--- config.mk ---
export PLATFORM = ihp-sg13g2
export DESIGN_NAME = sevenseg_reader
export DESIGN_NICKNAME = d
export VERILOG_FILES = /design/src/rtl/sevenseg_pkg.sv /design/src/rtl/seg7_pattern_decode.sv /design/src/rtl/sevenseg_reader.sv
export SDC_FILE = /design/constraint.sdc
export NUM_CORES = 1
export LEC_CHECK = 0
export CAP_MARGIN = 20
export CORE_MARGIN = 24
export CORE_UTILIZATION = 56
export DETAILED_ROUTE_END_ITERATION = 6
export DONT_BUFFER_PORTS = 1
export PLACE_DENSITY = 0.89
export SETUP_SLACK_MARGIN = 0.02
export SLEW_MARGIN = 25
export SYNTH_ARGS = -nofsm -noshare
export SYNTH_HDL_FRONTEND = slang
export SYNTH_SLANG_ARGS = --single-unit
--- constraint.sdc ---
create_clock -name clk -period 1 [get_ports clk]
set_input_delay 0.05 -clock clk [delete_from_list [all_inputs] [get_ports clk]]
set_output_delay 0.05 -clock clk [all_outputs]
set_load 0.02 [all_outputs]
--- src/rtl/sevenseg_pkg.sv ---
// Shared 7-segment constants for the display readback blocks.
// Segment order is {a,b,c,d,e,f,g} with a in bit 6.
package sevenseg_pkg;

  localparam logic [6:0] SEG_0     = 7'h7E;
  localparam logic [6:0] SEG_1     = 7'h30;
  localparam logic [6:0] SEG_2     = 7'h6D;
  localparam logic [6:0] SEG_3     = 7'h79;
  localparam logic [6:0] SEG_4     = 7'h33;
  localparam logic [6:0] SEG_5     = 7'h5B;
  localparam logic [6:0] SEG_6     = 7'h5F;
  localparam logic [6:0] SEG_7     = 7'h70;
  localparam logic [6:0] SEG_8     = 7'h7F;
  localparam logic [6:0] SEG_9     = 7'h7B;
  localparam logic [6:0] SEG_BLANK = 7'h00;

  localparam logic [3:0] CODE_BLANK = 4'hF;
  localparam logic [3:0] CODE_ERR   = 4'hE;

  typedef enum logic {
    RD_WAIT     = 1'b0,
    RD_CAPTURED = 1'b1
  } rd_state_t;

endpackage

--- src/rtl/seg7_pattern_decode.sv ---
// Combinational inverse of the 4-bit -> a..g segment decoder.
// A dark digit reads as CODE_BLANK without error; anything unrecognised is CODE_ERR with err set.
module seg7_pattern_decode
  import sevenseg_pkg::*;
(
  input  logic [6:0] pattern,
  output logic       err,
  output logic [3:0] code
);

  always_comb begin
    err  = 1'b0;
    code = CODE_ERR;
    case (pattern)
      SEG_0:     code = 4'd0;
      SEG_1:     code = 4'd1;
      SEG_2:     code = 4'd2;
      SEG_3:     code = 4'd3;
      SEG_4:     code = 4'd4;
      SEG_5:     code = 4'd5;
      SEG_6:     code = 4'd6;
      SEG_7:     code = 4'd7;
      SEG_8:     code = 4'd8;
      SEG_9:     code = 4'd9;
      SEG_BLANK: code = CODE_BLANK;
      default: begin
        code = CODE_ERR;
        err  = 1'b1;
      end
    endcase
  end

endmodule

--- src/rtl/sevenseg_reader.sv ---
// Recovers per-digit codes from a multiplexed 7-segment bus, debounced per dwell, with a frame pulse.
// Define SEVENSEG_READER_SYNC_EN to pass seg_in/dig_sel through a 2-flop synchronizer first.
module sevenseg_reader
  import sevenseg_pkg::*;
#(
  parameter int DIGITS        = 4,
  parameter int STABLE_CYCLES = 3
) (
  input  logic                  clk,
  input  logic                  rst,
  input  logic [6:0]            seg_in,
  input  logic [DIGITS-1:0]     dig_sel,
  output logic [4*DIGITS-1:0]   value_out,
  output logic [DIGITS-1:0]     digit_err,
  output logic                  frame_valid
);

  localparam int CW = $clog2(STABLE_CYCLES + 1);
  localparam int SW = DIGITS + 7;
  localparam logic [CW-1:0] CNT_MAX = CW'(STABLE_CYCLES);

  logic [6:0]        seg_s;
  logic [DIGITS-1:0] sel_s;

`ifdef SEVENSEG_READER_SYNC_EN
  logic [6:0]        seg_m;
  logic [DIGITS-1:0] sel_m;

  always_ff @(posedge clk) begin
    if (rst) begin
      seg_m <= '0;
      sel_m <= '0;
      seg_s <= '0;
      sel_s <= '0;
    end else begin
      seg_m <= seg_in;
      sel_m <= dig_sel;
      seg_s <= seg_m;
      sel_s <= sel_m;
    end
  end
`else
  assign seg_s = seg_in;
  assign sel_s = dig_sel;
`endif

  rd_state_t         state;
  logic [CW-1:0]     stab_cnt;
  logic [CW-1:0]     cnt_next;
  logic [SW-1:0]     prev_sample;
  logic [SW-1:0]     sample;
  logic [DIGITS-1:0] cap_mask;
  logic [DIGITS-1:0] mask_next;
  logic              sel_onehot;
  logic              same;
  logic              capture;
  logic              dec_err;
  logic [3:0]        dec_code;

  assign sample     = {sel_s, seg_s};
  assign sel_onehot = $onehot(sel_s);
  assign same       = (sample == prev_sample);
  assign mask_next  = cap_mask | sel_s;

  seg7_pattern_decode u_decode (
    .pattern (seg_s),
    .err     (dec_err),
    .code    (dec_code)
  );

  // An invalid select never accumulates stability, so a capture always needs a fresh valid dwell.
  always_comb begin
    cnt_next = '0;
    if (!sel_onehot)
      cnt_next = '0;
    else if (!same)
      cnt_next = CW'(1);
    else if (stab_cnt == CNT_MAX)
      cnt_next = CNT_MAX;
    else
      cnt_next = stab_cnt + 1'b1;
  end

  assign capture = (state == RD_WAIT) && sel_onehot && (cnt_next == CNT_MAX);

  always_ff @(posedge clk) begin
    if (rst) begin
      state       <= RD_WAIT;
      stab_cnt    <= '0;
      prev_sample <= '0;
      cap_mask    <= '0;
      value_out   <= {DIGITS{CODE_BLANK}};
      digit_err   <= '0;
      frame_valid <= 1'b0;
    end else begin
      prev_sample <= sample;
      stab_cnt    <= cnt_next;
      frame_valid <= 1'b0;
      if (capture) begin
        for (int i = 0; i < DIGITS; i++) begin
          if (sel_s[i]) begin
            value_out[4*i +: 4] <= dec_code;
            digit_err[i]        <= dec_err;
          end
        end
        state <= RD_CAPTURED;
        // The write that completes the set both announces the frame and starts a new one.
        if (&mask_next) begin
          frame_valid <= 1'b1;
          cap_mask    <= '0;
        end else begin
          cap_mask <= mask_next;
        end
      end else if (!same || !sel_onehot) begin
        state <= RD_WAIT;
      end
    end
  end

endmodule

* Word level (Yosys, flattened, before mapping)
Index checks and enable logic that the tools add are counted.
Operators by class: equality and inequality tests 14, mux-type cells 9, add/subtract/negate cells 4, bitwise gates (word level) 3, reductions and logical operators 14
Operator list (number):
- $eq A7 B7 Y1 const B | 8
- $pmux W4 S11 | 1
- $eq A7 B6 Y1 const B | 2
- $eq A11 B11 Y1 | 1
- $reduce_or A11 Y1 | 1
- $reduce_and A2 Y1 | 4
- $logic_not A7 Y1 | 1
- $mux W2 | 3
- $add A1 B1 Y2 | 2
- $eq A2 B2 Y1 const B | 2
- $mux W1 | 4
- $mux W4 | 1
- $or A4 B4 Y4 | 1
- $reduce_and A4 Y1 | 1
- $add A2 B2 Y3 | 1
- $eq A3 B1 Y1 const B | 1
- $add A2 B1 Y2 const B | 1
- $logic_and A1 B1 Y1 | 2
- $logic_not A1 Y1 | 2
- $not A1 Y1 | 2
- $reduce_bool A2 Y1 | 1
- $reduce_or A2 Y1 | 1
- $logic_or A1 B1 Y1 | 1
Word-level totals: output and inout bits 21, bits in registers 39, word-level logic and storage cells 57

* Depth between registers and ports, before layout
Gate-level depths: netlist of run 1.
depth in word-level cells 8, mapped depth 8, depth with buffers taken out 5

* Cells and area by module
Synthesis of run 1 repeated with hierarchy kept, for this count alone.
Unflattened totals: cells, all modules 199, area total of the unflattened synthesis 3668.6 µm²
Modules (own cells, without submodules):
- sevenseg_reader | seq. area each 1910.6 µm², cells an instance 159, area an instance 3273.1 µm², times used 1
- seg7_pattern_decode | seq. area each 0.0 µm², cells an instance 40, area an instance 395.5 µm², times used 1

* Least setup slack after synthesis of run 1
OpenSTA, ideal clock, no wires.
kind flip-flop to flip-flop, start point register prev_sample[7], end point register cap_mask[0], cell stages (with the launch flop) 7, arrival time 0.963 ns, data required time 0.861 ns, setup time 0.139 ns, setup slack -0.102 ns, period minus slack after synthesis 1.102 ns, cells stage by stage dfrbpq_1 -> xor2_1 -> nor4_2 -> and3_1 -> buf_8 -> nand3_1 -> a221oi_1
On the way: longest elaborated chain between the ends 5
RTL lines:
- start: declaration | line sevenseg_reader.sv:50 | logic [SW-1:0] prev_sample;
- start signal: assignment | line sevenseg_reader.sv:96 | prev_sample <= sample;
- $eq A11 B11 Y1 | line sevenseg_reader.sv:62 | assign same = (sample == prev_sample);
- $mux W2 | line sevenseg_reader.sv:76 | else if (!same)
- $mux W2 | line sevenseg_reader.sv:74 | if (!sel_onehot)
- $eq A2 B2 Y1 | line sevenseg_reader.sv:84 | assign capture = (state == RD_WAIT) && sel_onehot && (cnt_next == CNT_MAX);
- $logic_and A1 B1 Y1 | line sevenseg_reader.sv:84
- end signal: assignment | line sevenseg_reader.sv:112 | cap_mask <= mask_next;
- end: declaration | line sevenseg_reader.sv:52 | logic [DIGITS-1:0] cap_mask;
Every way passes these cells. A chain may end at the register's enable or synchronous reset.

* Worst setup path after layout of run 1
start point register prev_sample[6], end point register cap_mask[3]
The elaborated chain is that of the path after synthesis.

==> summary.md, run 1 <==
| Metric | Value |
|---|---|
| Fmax | `~830 MHz` |
| Synth Cell Area | `3870 um2` |
| Slew Viols, Final | `0` |
| CTS max path bufs | `2` |
| Die height | `between 100 and 150 um` |
| Final setup fails | `28` |
| Post-DP Area | `4240 um2` |
| LEAKAGE | `141 nW` |
| Number of fillers in the final layout | `286` |
| Number of synthesized register bits | `39` |
| Mapped Cells | `roughly 220` |
| Worst-case reg-to-reg path depth | `6` |
| Main synth FF type | `dfrbpq_1` |
| Antenna violations before repair | `0` |
| Routed Metal4 length | `~220 um` |
| Worst reg2reg path endpoint | `cap_mask[3]` |
| Vias in the first global route | `1839` |
| Top Ports | `34` |
| YS warnings | `1` |
| Crit. Startpoint | `prev_sample[6]` |
| Req. time, crit path | `1.08 ns` |
| CTS buffer count | `9` |
| Final ANT Viol Nets | `0` |
| Psw | `0.450 mW` |
| Sw Share | `15.1%` |
| Synth Area per Inst | `17.4 um2` |
| Top Metal Used | `Metal4` |
| DRC | `0` |
| Area occupied by registers | `approximately 1900 um2` |
| Critical path arrival | `1.28 ns` |
| Buffers on Ports | `0` |
| Clk pin slew, worst setup/hold paths | `0.05 ns` |
| Pin count of the biggest net entering global routing | `20` |
| Critical path endpoint | `cap_mask[3]` |
| Cell type with the highest aggregate area in the netlist | `dfrbpq_1` |
| Endpoint class of the critical path | `register` |
| Design Area, Final | `4850 um2` |
| Metal2 WL | `4300 um` |
| Final nets | `315` |
| Yosys cell types | `30` |
| Routed wire per std cell | `25.3 um` |
| DIE AREA | `between 15000 and 20000 um2` |
| Grt ovf | `0` |
| Logic gate share of total power | `5.8%` |
| Area of the multi-input gates | `1820 um2` |
| # clock sinks | `39` |
| Violated checks | `negative setup slack` |
| Pint | `2.52 mW` |
| Clock power share | `about 26%` |
| Critical path class | `register to register` |
| Fin. Hold Viols | `0` |
| Final worst slack | `-0.200 ns` |
| Post-Place Setup Slack | `-0.209 ns` |
| Clk root buf | `buf_4` |
| Max-fanout violation count | `0` |
| First drt pass iteration count | `4` |
| Tap cells | `0` |
| Global-route wire length before repair | `about 12000 um` |
| Power per cell area | `612 nW/um2` |
| Growth of design area from synthesis to finish | `25.4%` |
| Reg2Reg Launch Point | `prev_sample[6]` |
| Post-synth top area share | `49.3%` |
| Vias per inst | `5.82` |
| Max-cap violations | `0` |
| Post-route minimum period | `1.20 ns` |
| Outcome | `finished with violations` |
| H-Tree Depth | `3` |
| Final HPWL DP | `5340 um` |
| Diode count | `0` |
| Starting Density | `58.7%` |
| GPL Wtd Cong | `0.489` |
| Worst min-delay path class | `primary input to register` |
| Row count | `21` |
| Routed vias | `about 1800` |
| Metal3 wire length | `around 3200 um` |
| Slew at the pin closest to its max-slew limit | `0.275 ns` |
| Worst skew pair latency | `0.23 ns` |
| Sequential share of the synthesized area | `between 40% and 50%` |
| Die X | `131 um` |
| Relative max-transition margin | `89.0%` |
| Core area | `6590 um2` |
| Worst setup SP type | `register` |
| RSZ-0062 raised after global routing | `true` |
| 1st-iter DRT viols | `119` |
| Share of cells above drive strength 1 | `13.4%` |
| Period utilisation layout | `120%` |
| Worst ir drop on vdd | `4310 uV` |
| Largest cells by area after synthesis | `dfrbpq_1 49%, mux2_1 4.2%, nor2b_1 4.2%` |
| WL final | `7750 um` |
| Critical path fanouts, max | `6` |
| Flop pwr share | `between 60% and 70%` |
| CTS tree | `done` |
| Setup slack, reg-to-reg | `-0.20 ns` |
| Total GRT Usage | `about 6.5%` |
| Layout Skew | `~0.0085 ns` |
## synthesized netlist by cell type (all sizes together), types with 8 or more instances
master / number
dfrbpq: 39
nor2b: 18
o21ai: 17
buf: 14
nor2: 12
nor4: 11
xor2: 11
a21oi: 9
mux2: 9
nand2: 9
or2: 9
inv: 8
nand3: 8
## power groups by stage
stage	Combinational (mW)	Clock [mW]	Sequential, mW
2_1_floorplan	0.139	0	2.06
3_3_place_gp	0.123	0	2.06
3_5_place_dp	0.125	0	2.07
4_1_cts	0.164	0.776	2.04
5_1_grt	0.191	0.857	2.04
6_report	0.172	0.756	2.04
## per-layer routing
layer | track usage, % | up-vias
Metal5 | 0 | -
Metal4 | 0 | 0
Metal3 | 9.24 | 44
Metal2 | 17.5 | 805
Metal1 | - | 939
## logic make-up (layout without fill, tap and decap cells)
logic type / Yosys count / count (layout) / share of synthesized area (%)
AO/OA/AOI/OAI: 43 / 43 / 11.9
XOR/XNOR: 12 / 12 / 4.50
buffers and inverters: 22 / 69 / 6.28
flip-flops: 39 / 39 / 49.3
multiplexers: 9 / 9 / 4.22
other: 1 / 39 / 0.187
AND/OR/NAND/NOR: 96 / 96 / 23.5
## how the worst min path moves through the flow
stage,slack [ns],startpoint,endpoint,cells after the start
final,0.01,rst,value_out[0],2
after global routing,0.02,rst,value_out[1],3
after CTS,0.03,rst,value_out[0],2
after detailed placement,0.13,rst,frame_valid,1
after global placement,0.13,rst,prev_sample[7],1
after floorplan,0.14,dig_sel[3],prev_sample[10],1
## placed cells by master (no fill, tap or decap), types with 6 or more instances in the layout
cell / count
a21o_1: 6
a221oi_1: 7
and2_1: 7
buf_1: 25
buf_4: 11
buf_8: 7
dfrbpq_1: 38
dlygate4sd3_1: 13
inv_1: 9
mux2_1: 9
nand2_1: 7
nand3_1: 8
nor2_1: 12
nor2b_1: 17
nor4_2: 8
o21ai_1: 17
or2_1: 9
tiehi: 39
xor2_1: 11
## final cells by class
class / instances / share of cell area [%]
inverter: 8 / 0.897
tie: 39 / 5.83
timing repair buffer: 45 / 12.7
clock inverter: 1 / 0.112
clock buffer: 15 / 3.59
sequential: 39 / 39.4
multi-input combinational: 160 / 37.5
## per-stage QoR
| stage | instances | power [mW] | setup TNS (ns) | hold WS, ns | util, % |
|---|---|---|---|---|---|
| after global routing | 307 | 3.09 | -6.70 | 0.0160 | 73.6 |
| after CTS | 305 | 2.98 | -3.94 | 0.0259 | 73.4 |
| after floorplan | 260 | 2.20 | -0.915 | 0.140 | - |
| after detailed placement | 273 | 2.19 | -4.03 | 0.132 | 64.3 |
| after global placement | 273 | 2.19 | -3.22 | 0.135 | 64.3 |
| final | 307 | 2.97 | -4.02 | 0.0144 | 73.6 |
## flip-flops by register name, indices dropped and copies added, names as in the netlist
signal and cells:
value_out 16, prev_sample 11, cap_mask 4, digit_err 4, stab_cnt 2, frame_valid 1
state 1
## worst max-delay path: stages, from the launching register on
cell and delay, ns:
dfrbpq_1 0.18, xor2_1 0.10, nor4_2 0.18, and3_2 0.23, nand3_1 0.10, buf_4 0.11
a221oi_1 0.15
## what timing repair did
| item | 4_1_cts | 5_1_grt |
|---|---|---|
| endpoints found under the hold margin | 21 | 0 |
| gates resized for setup | 21 | 1 |
| pin swaps | 10 | 3 |
| hold buffers | 13 | 0 |
| setup endpoints to repair | 28 | 28 |
| setup buffers | 3 | 0 |
Note: power is estimated with default switching activity, not from simulation.
==> run 2: changes to the inputs <==
--- a/config.mk
+++ b/config.mk
@@ -10,6 +10,7 @@
 export CORE_UTILIZATION = 56
 export DETAILED_ROUTE_END_ITERATION = 6
 export DONT_BUFFER_PORTS = 1
+export GPL_TIMING_DRIVEN = 0
 export PLACE_DENSITY = 0.89
 export SETUP_SLACK_MARGIN = 0.02
 export SLEW_MARGIN = 25
==> summary.md, run 2 (synthesis results as in run 1) <==
| Metric | Value |
|---|---|
| Outcome | `finished with violations` |
| Violated checks | `negative setup slack` |
| Worst ir drop on vdd | `approximately 4300 uV` |
| Diode count | `0` |
| Clk pin slew, worst setup/hold paths | `0.04 ns` |
| Cells after DPL | `267` |
| Post-Place Setup Slack | `-0.523 ns` |
| Critical path arrival | `1.31 ns` |
| Worst min-delay path class | `primary input to register` |
| CTS buffer count | `9` |
| Pin count of the biggest net entering global routing | `9` |
| Global-route wire length before repair | `11700 um` |
| First drt pass iteration count | `4` |
| Worst skew pair latency | `0.23 ns` |
| Vias in the first global route | `between 1500 and 2000` |
| Top Metal Used | `Metal5` |
| Req. time, crit path | `1.09 ns` |
| RSZ-0062 raised after global routing | `true` |
| Routed wire per std cell | `25.6 um` |
| Antenna violations before repair | `0` |
| Final ANT Viol Nets | `0` |
| DIE AREA | `17200 um2` |
| CP bufs+invs | `2` |
| 1st-iter DRT viols | `187` |
| Endpoint class of the critical path | `register` |
| Die height | `between 100 and 150 um` |
| Critical path class | `register to register` |
| Critical-path cell list | `xor2_1 > nor4_2 > nand3_1 > buf_4 > buf_8 > o21ai_1 > nand3_1` |
| # clock sinks | `39` |
| Slowest-stage cell, CP | `nor4_2` |
| Final nets | `312` |
| Largest register FFs | `16` |
| Slew Viols, Final | `0` |
| LEAKAGE | `144 nW` |
| Fmax | `slightly above 800 MHz` |
| Critical path fanouts, max | `7` |
| Metal3 wire length | `3040 um` |
| Worst setup SP type | `register` |
| Largest Register | `value_out` |
| Layout Skew | `0.00659 ns` |
| Top Registers | `value_out x16, prev_sample x11` |
| Total GRT Usage | `6.15%` |
| Period utilisation layout | `122%` |
| H-Tree Depth | `3` |
| Tap cells | `0` |
| GPL Wtd Cong | `around 0.48` |
| DRC | `0` |
| Power per cell area | `608 nW/um2` |
| Grt ovf | `0` |
| Commonest non-fill, non-tap cell in the layout | `tiehi` |
| Final setup fails | `28` |
| Share of cells above drive strength 1 | `17.1%` |
| Starting Density | `slightly below 60%` |
| Core area | `roughly 6600 um2` |
| Most frequent cells in the layout | `39 x tiehi, 38 x dfrbpq_1, 17 x o21ai_1` |
| Growth of design area from synthesis to finish | `24.1%` |
| Relative max-transition margin | `between 80% and 90%` |
| Layout Utilization | `72.9%` |
| Fin. Hold Viols | `0` |
| Die X | `131 um` |
| Critical path's top delay family | `simple AND/OR/NAND/NOR gates` |
| Finished Layout Cells | `298` |
| Routed vias | `1842` |
| Critical path's largest stage delay | `around 0.2 ns` |
| Clk root buf | `buf_4` |
| Top Ports | `34` |
| Row count | `21` |
| Area of the multi-input gates | `between 1500 and 2000 um2` |
| Metal2 WL | `approximately 4100 um` |
| Max-cap violations | `0` |
| Fin Hold WS | `0.0174 ns` |
| Vias per inst | `6.18` |
| Routed Metal4 length | `406 um` |
| Post-route minimum period | `between 1 and 1.5 ns` |
| Number of fillers in the final layout | `287` |
| CP dominant cell by count | `nand3_1` |
| Area occupied by registers | `1910 um2` |
| Buffers on Ports | `0` |
| WL final | `between 7000 and 8000 um` |
| Max-fanout violation count | `0` |
| CTS tree | `done` |
| Slew at the pin closest to its max-slew limit | `0.453 ns` |
| CTS max path bufs | `2` |
| Final HPWL DP | `between 5000 and 6000 um` |
| Final worst slack | `-0.219 ns` |
## run 2: where the power goes
group	total (mW)	internal (mW)	switching, mW
clock	0.680	0.332	0.348
combinational	0.200	0.0915	0.109
sequential	2.04	2.04	0.00578
total	2.92	2.46	0.462
## run 2: path summary, 6_finish.rpt
| path | slack, ns | to | start | cells past startpoint |
|---|---|---|---|---|
| setup / recovery | -0.22 | value_out[15] | prev_sample[7] | 7 |
| hold / removal | 0.02 | prev_sample[5] | seg_in[5] | 3 |
| hold reg to reg | 0.31 | cap_mask[3] | cap_mask[3] | 2 |
| setup reg to reg | -0.22 | value_out[15] | prev_sample[7] | 7 |
## run 2: what timing repair did
item,CTS,global route
pin swaps,16,14
setup buffers,13,2
gates resized for setup,15,9
hold endpoints to repair,8,1
setup endpoints to repair,28,28
hold buffers,7,1
## run 2: tightest hold or removal path, delay by kind of cell
kind          cells  cell delay, ns
buf+inv           2            0.13
simple gates      1            0.03
## run 2: per-stage QoR
step,power (mW),instance area (um2),TNS (ns)
after floorplan,2.20,4210,-0.915
after global placement,2.22,4210,-4.23
after detailed placement,2.23,4260,-9.83
after CTS,2.93,4720,-4.47
after global routing,3.03,4800,-6.40
final,2.92,4800,-4.81
## run 2: cell type report
class	instances	share of cell area [%]
Multi-Input combinational cell	160	38.2
Inverter	8	0.906
Timing Repair Buffer	28	8.04
Clock buffer	9	2.72
Sequential cell	39	39.8
Tie cell	39	5.89
Clock inverter	1	0.113
Buffer	14	4.31
## run 2: per-layer routing
layer,GRT usage [%],vias to the layer above
Metal1,-,931
Metal2,16.8,817
Metal3,8.65,87
Metal4,0.106,7
Metal5,0,-
==> run 3: changes to the inputs <==
--- a/config.mk
+++ b/config.mk
@@ -7,13 +7,14 @@
 export LEC_CHECK = 0
 export CAP_MARGIN = 20
 export CORE_MARGIN = 24
-export CORE_UTILIZATION = 56
+export CORE_UTILIZATION = 55
 export DETAILED_ROUTE_END_ITERATION = 6
 export DONT_BUFFER_PORTS = 1
 export GPL_TIMING_DRIVEN = 0
-export PLACE_DENSITY = 0.89
+export PLACE_DENSITY = 0.88
 export SETUP_SLACK_MARGIN = 0.02
 export SLEW_MARGIN = 25
 export SYNTH_ARGS = -nofsm -noshare
 export SYNTH_HDL_FRONTEND = slang
+export SYNTH_HIERARCHICAL = 1
 export SYNTH_SLANG_ARGS = --single-unit
==> summary.md, run 3 <==
| Metric | Value |
|---|---|
| First drt pass iteration count | `4` |
| Most frequent cells in the layout | `39 x tiehi, 38 x dfrbpq_1, 21 x or2_1` |
| Critical path's largest stage delay | `0.22 ns` |
| Fin Hold WS | `approximately 0.042 ns` |
| Top Registers | `value_out x16, prev_sample x11` |
| Clk root buf | `buf_4` |
| H-Tree Depth | `3` |
| Critical path arrival | `1.26 ns` |
| Number of synthesized register bits | `39` |
| Routed vias | `1554` |
| Area occupied by registers | `between 1500 and 2000 um2` |
| Starting Density | `59.5%` |
| CTS max path bufs | `2` |
| Worst reg2reg path endpoint | `digit_err[0]` |
| Final ANT Viol Nets | `0` |
| Fmax | `around 860 MHz` |
| Worst ir drop on vdd | `~4400 uV` |
| LEAKAGE | `~140 nW` |
| Critical-path cell list | `xnor2_1 > nand3_1 > or4_1 > buf_4 > mux2_1 > nor2b_1` |
| Die height | `130 um` |
| Commonest non-fill, non-tap cell in the layout | `tiehi` |
| Total GRT Usage | `5.39%` |
| Global-route wire length before repair | `10200 um` |
| Number of fillers in the final layout | `292` |
| Slowest-stage cell, CP | `or4_1` |
| Synth Area per Inst | `18.4 um2` |
| Clk pin slew, worst setup/hold paths | `0.04 ns` |
| Outcome | `finished with violations` |
| Area of the multi-input gates | `1630 um2` |
| Post-route minimum period | `1.16 ns` |
| Metal3 wire length | `2750 um` |
| Synth Cell Area | `~3700 um2` |
| CTS tree | `done` |
| Relative max-transition margin | `83.0%` |
| Top Ports | `34` |
| Final worst slack | `-0.158 ns` |
| Final HPWL DP | `4810 um` |
| Worst setup SP type | `register` |
| Power per cell area | `~660 nW/um2` |
| Growth of design area from synthesis to finish | `19.2%` |
| Tap cells | `0` |
| Cell type with the highest aggregate area in the netlist | `dfrbpq_1` |
| Row count | `20` |
| Endpoint class of the critical path | `register` |
| Die X | `130 um` |
| Routed Metal4 length | `between 200 and 250 um` |
| Max-fanout violation count | `0` |
| Diode count | `0` |
| Pin count of the biggest net entering global routing | `11` |
| Routed wire per std cell | `24.2 um` |
| # clock sinks | `39` |
| Sequential share of the synthesized area | `52.1%` |
| Largest Register | `value_out` |
| Period utilisation layout | `116%` |
| Slew Viols, Final | `0` |
| Largest register FFs | `16` |
| Main synth FF type | `dfrbpq_1` |
| Cell with the most instances after synthesis | `dfrbpq_1` |
| GPL Wtd Cong | `roughly 0.5` |
| Share of cells above drive strength 1 | `under 10%` |
| Post-Place Setup Slack | `-0.269 ns` |
| Final nets | `between 200 and 300` |
| Vias per inst | `5.76` |
| Hold path depth | `2` |
| Reg2Reg Launch Point | `prev_sample[2]` |
| Critical path fanouts, max | `6` |
| Req. time, crit path | `roughly 1.1 ns` |
| Worst skew pair latency | `about 0.23 ns` |
| Setup slack, reg-to-reg | `-0.16 ns` |
| Hold_sp | `rst` |
| Largest cells by area after synthesis | `dfrbpq_1 52%, mux2_1 9.9%, or2_1 5.2%` |
| Max-cap violations | `0` |
| Buffers on Ports | `0` |
| Worst-case reg-to-reg path depth | `6` |
| Mapped Cells | `slightly below 200` |
| Final setup fails | `27` |
| CTS buffer count | `9` |
| Most frequent cells after synthesis | `39 x dfrbpq_1, 21 x or2_1, 20 x mux2_1, 20 x nor2b_1` |
| Worst hold endpoint | `value_out[0]` |
| DRC | `0` |
| Layout Skew | `~0.0062 ns` |
| Critical path class | `register to register` |
| Violated checks | `negative setup slack` |
| 1st-iter DRT viols | `just over 60` |
| Slew at the pin closest to its max-slew limit | `around 0.43 ns` |
| YS warnings | `4` |
| Metal2 WL | `3590 um` |
| Yosys cell types | `28` |
| WL final | `6540 um` |
| Core area | `6170 um2` |
| Worst min-delay path class | `primary input to register` |
| Vias in the first global route | `1574` |
| Antenna violations before repair | `0` |
| Post-synth top area share | `52.1%` |
| DIE AREA | `16800 um2` |
| Fin. Hold Viols | `0` |
| RSZ-0062 raised after global routing | `true` |
| Grt ovf | `0` |
[run 3: cell types whose count changed in the layout (fill, tap and decap cells not counted), moves of 7 or more]
| cell | delta |
|---|---|
| nor4_2 | -7 |
| or2_1 | +12 |
| buf_8 | -7 |
| mux2_1 | +11 |
| xnor2_1 | +11 |
| o21ai_1 | -9 |
| xor2_1 | -11 |
[run 3: cell type report]
class	instances	share of cell area (%)
inverters	6	0.747
flip-flops and latches	39	43.7
repair buffers	23	6.18
clock inverters	1	0.124
clock buffers	9	2.99
tie cells	39	6.47
plain buffers	9	2.53
multi-input cells	144	37.2
[run 3: timing repair]
item	4_1_cts	5_1_grt
endpoints found under the setup margin	27	28
hold buffers	11	0
resized for setup	4	2
setup buffers	4	3
hold endpoints to repair	11	0
pin swaps	16	6
[run 3: kinds of logic after synthesis]
kind of cell / Yosys count / share of synthesized area (%)
other: 1 / 0.198
flip-flops: 39 / 52.1
AND/OR/NAND/NOR: 94 / 24.0
buffers and inverters: 15 / 3.91
AO/OA/AOI/OAI: 18 / 5.14
XOR/XNOR: 12 / 4.75
multiplexers: 20 / 9.89
[run 3: report_power, final]
part,internal [mW],switching (mW)
clock,0.332,0.337
sequential,2.04,0.00541
combinational,0.0843,0.0857
[run 3: routing by layer]
layer,global-route usage [%],share of wire (%)
Metal5,0,0
Metal2,14.0,55
Metal3,8.07,42
Metal4,0.159,3.1
[run 3: how the worst max path moves through the flow]
stage | from | to | slack [ns] | cells after the start
2_1_floorplan | prev_sample[6] | value_out[1] | -0.05 | 6
5_1_grt | prev_sample[2] | cap_mask[2] | -0.25 | 6
4_1_cts | prev_sample[1] | cap_mask[2] | -0.15 | 7
3_5_place_dp | seg_in[5] | value_out[9] | -0.27 | 8
3_3_place_gp | prev_sample[6] | cap_mask[2] | -0.14 | 6
6_report | prev_sample[2] | digit_err[0] | -0.16 | 6
[run 3: metrics by stage]
step	setup TNS [ns]	instances	power [mW]	area (um2)	util, %
after floorplan	-0.289	237	2.17	3950	-
after global placement	-2.61	237	2.19	3950	64.0
after detailed placement	-4.73	242	2.19	3980	64.6
after CTS	-2.95	267	2.89	4340	70.4
after global routing	-5.56	270	2.98	4370	70.9
final	-3.10	270	2.88	4370	70.9
[run 3: critical path, delay by kind of cell (launching register included)]
kind,cells,cell delay (ns)
XOR/XNOR,1,0.15
buffers and inverters,1,0.11
flip-flops,1,0.18
multiplexers,1,0.14
AND/OR/NAND/NOR,3,0.46
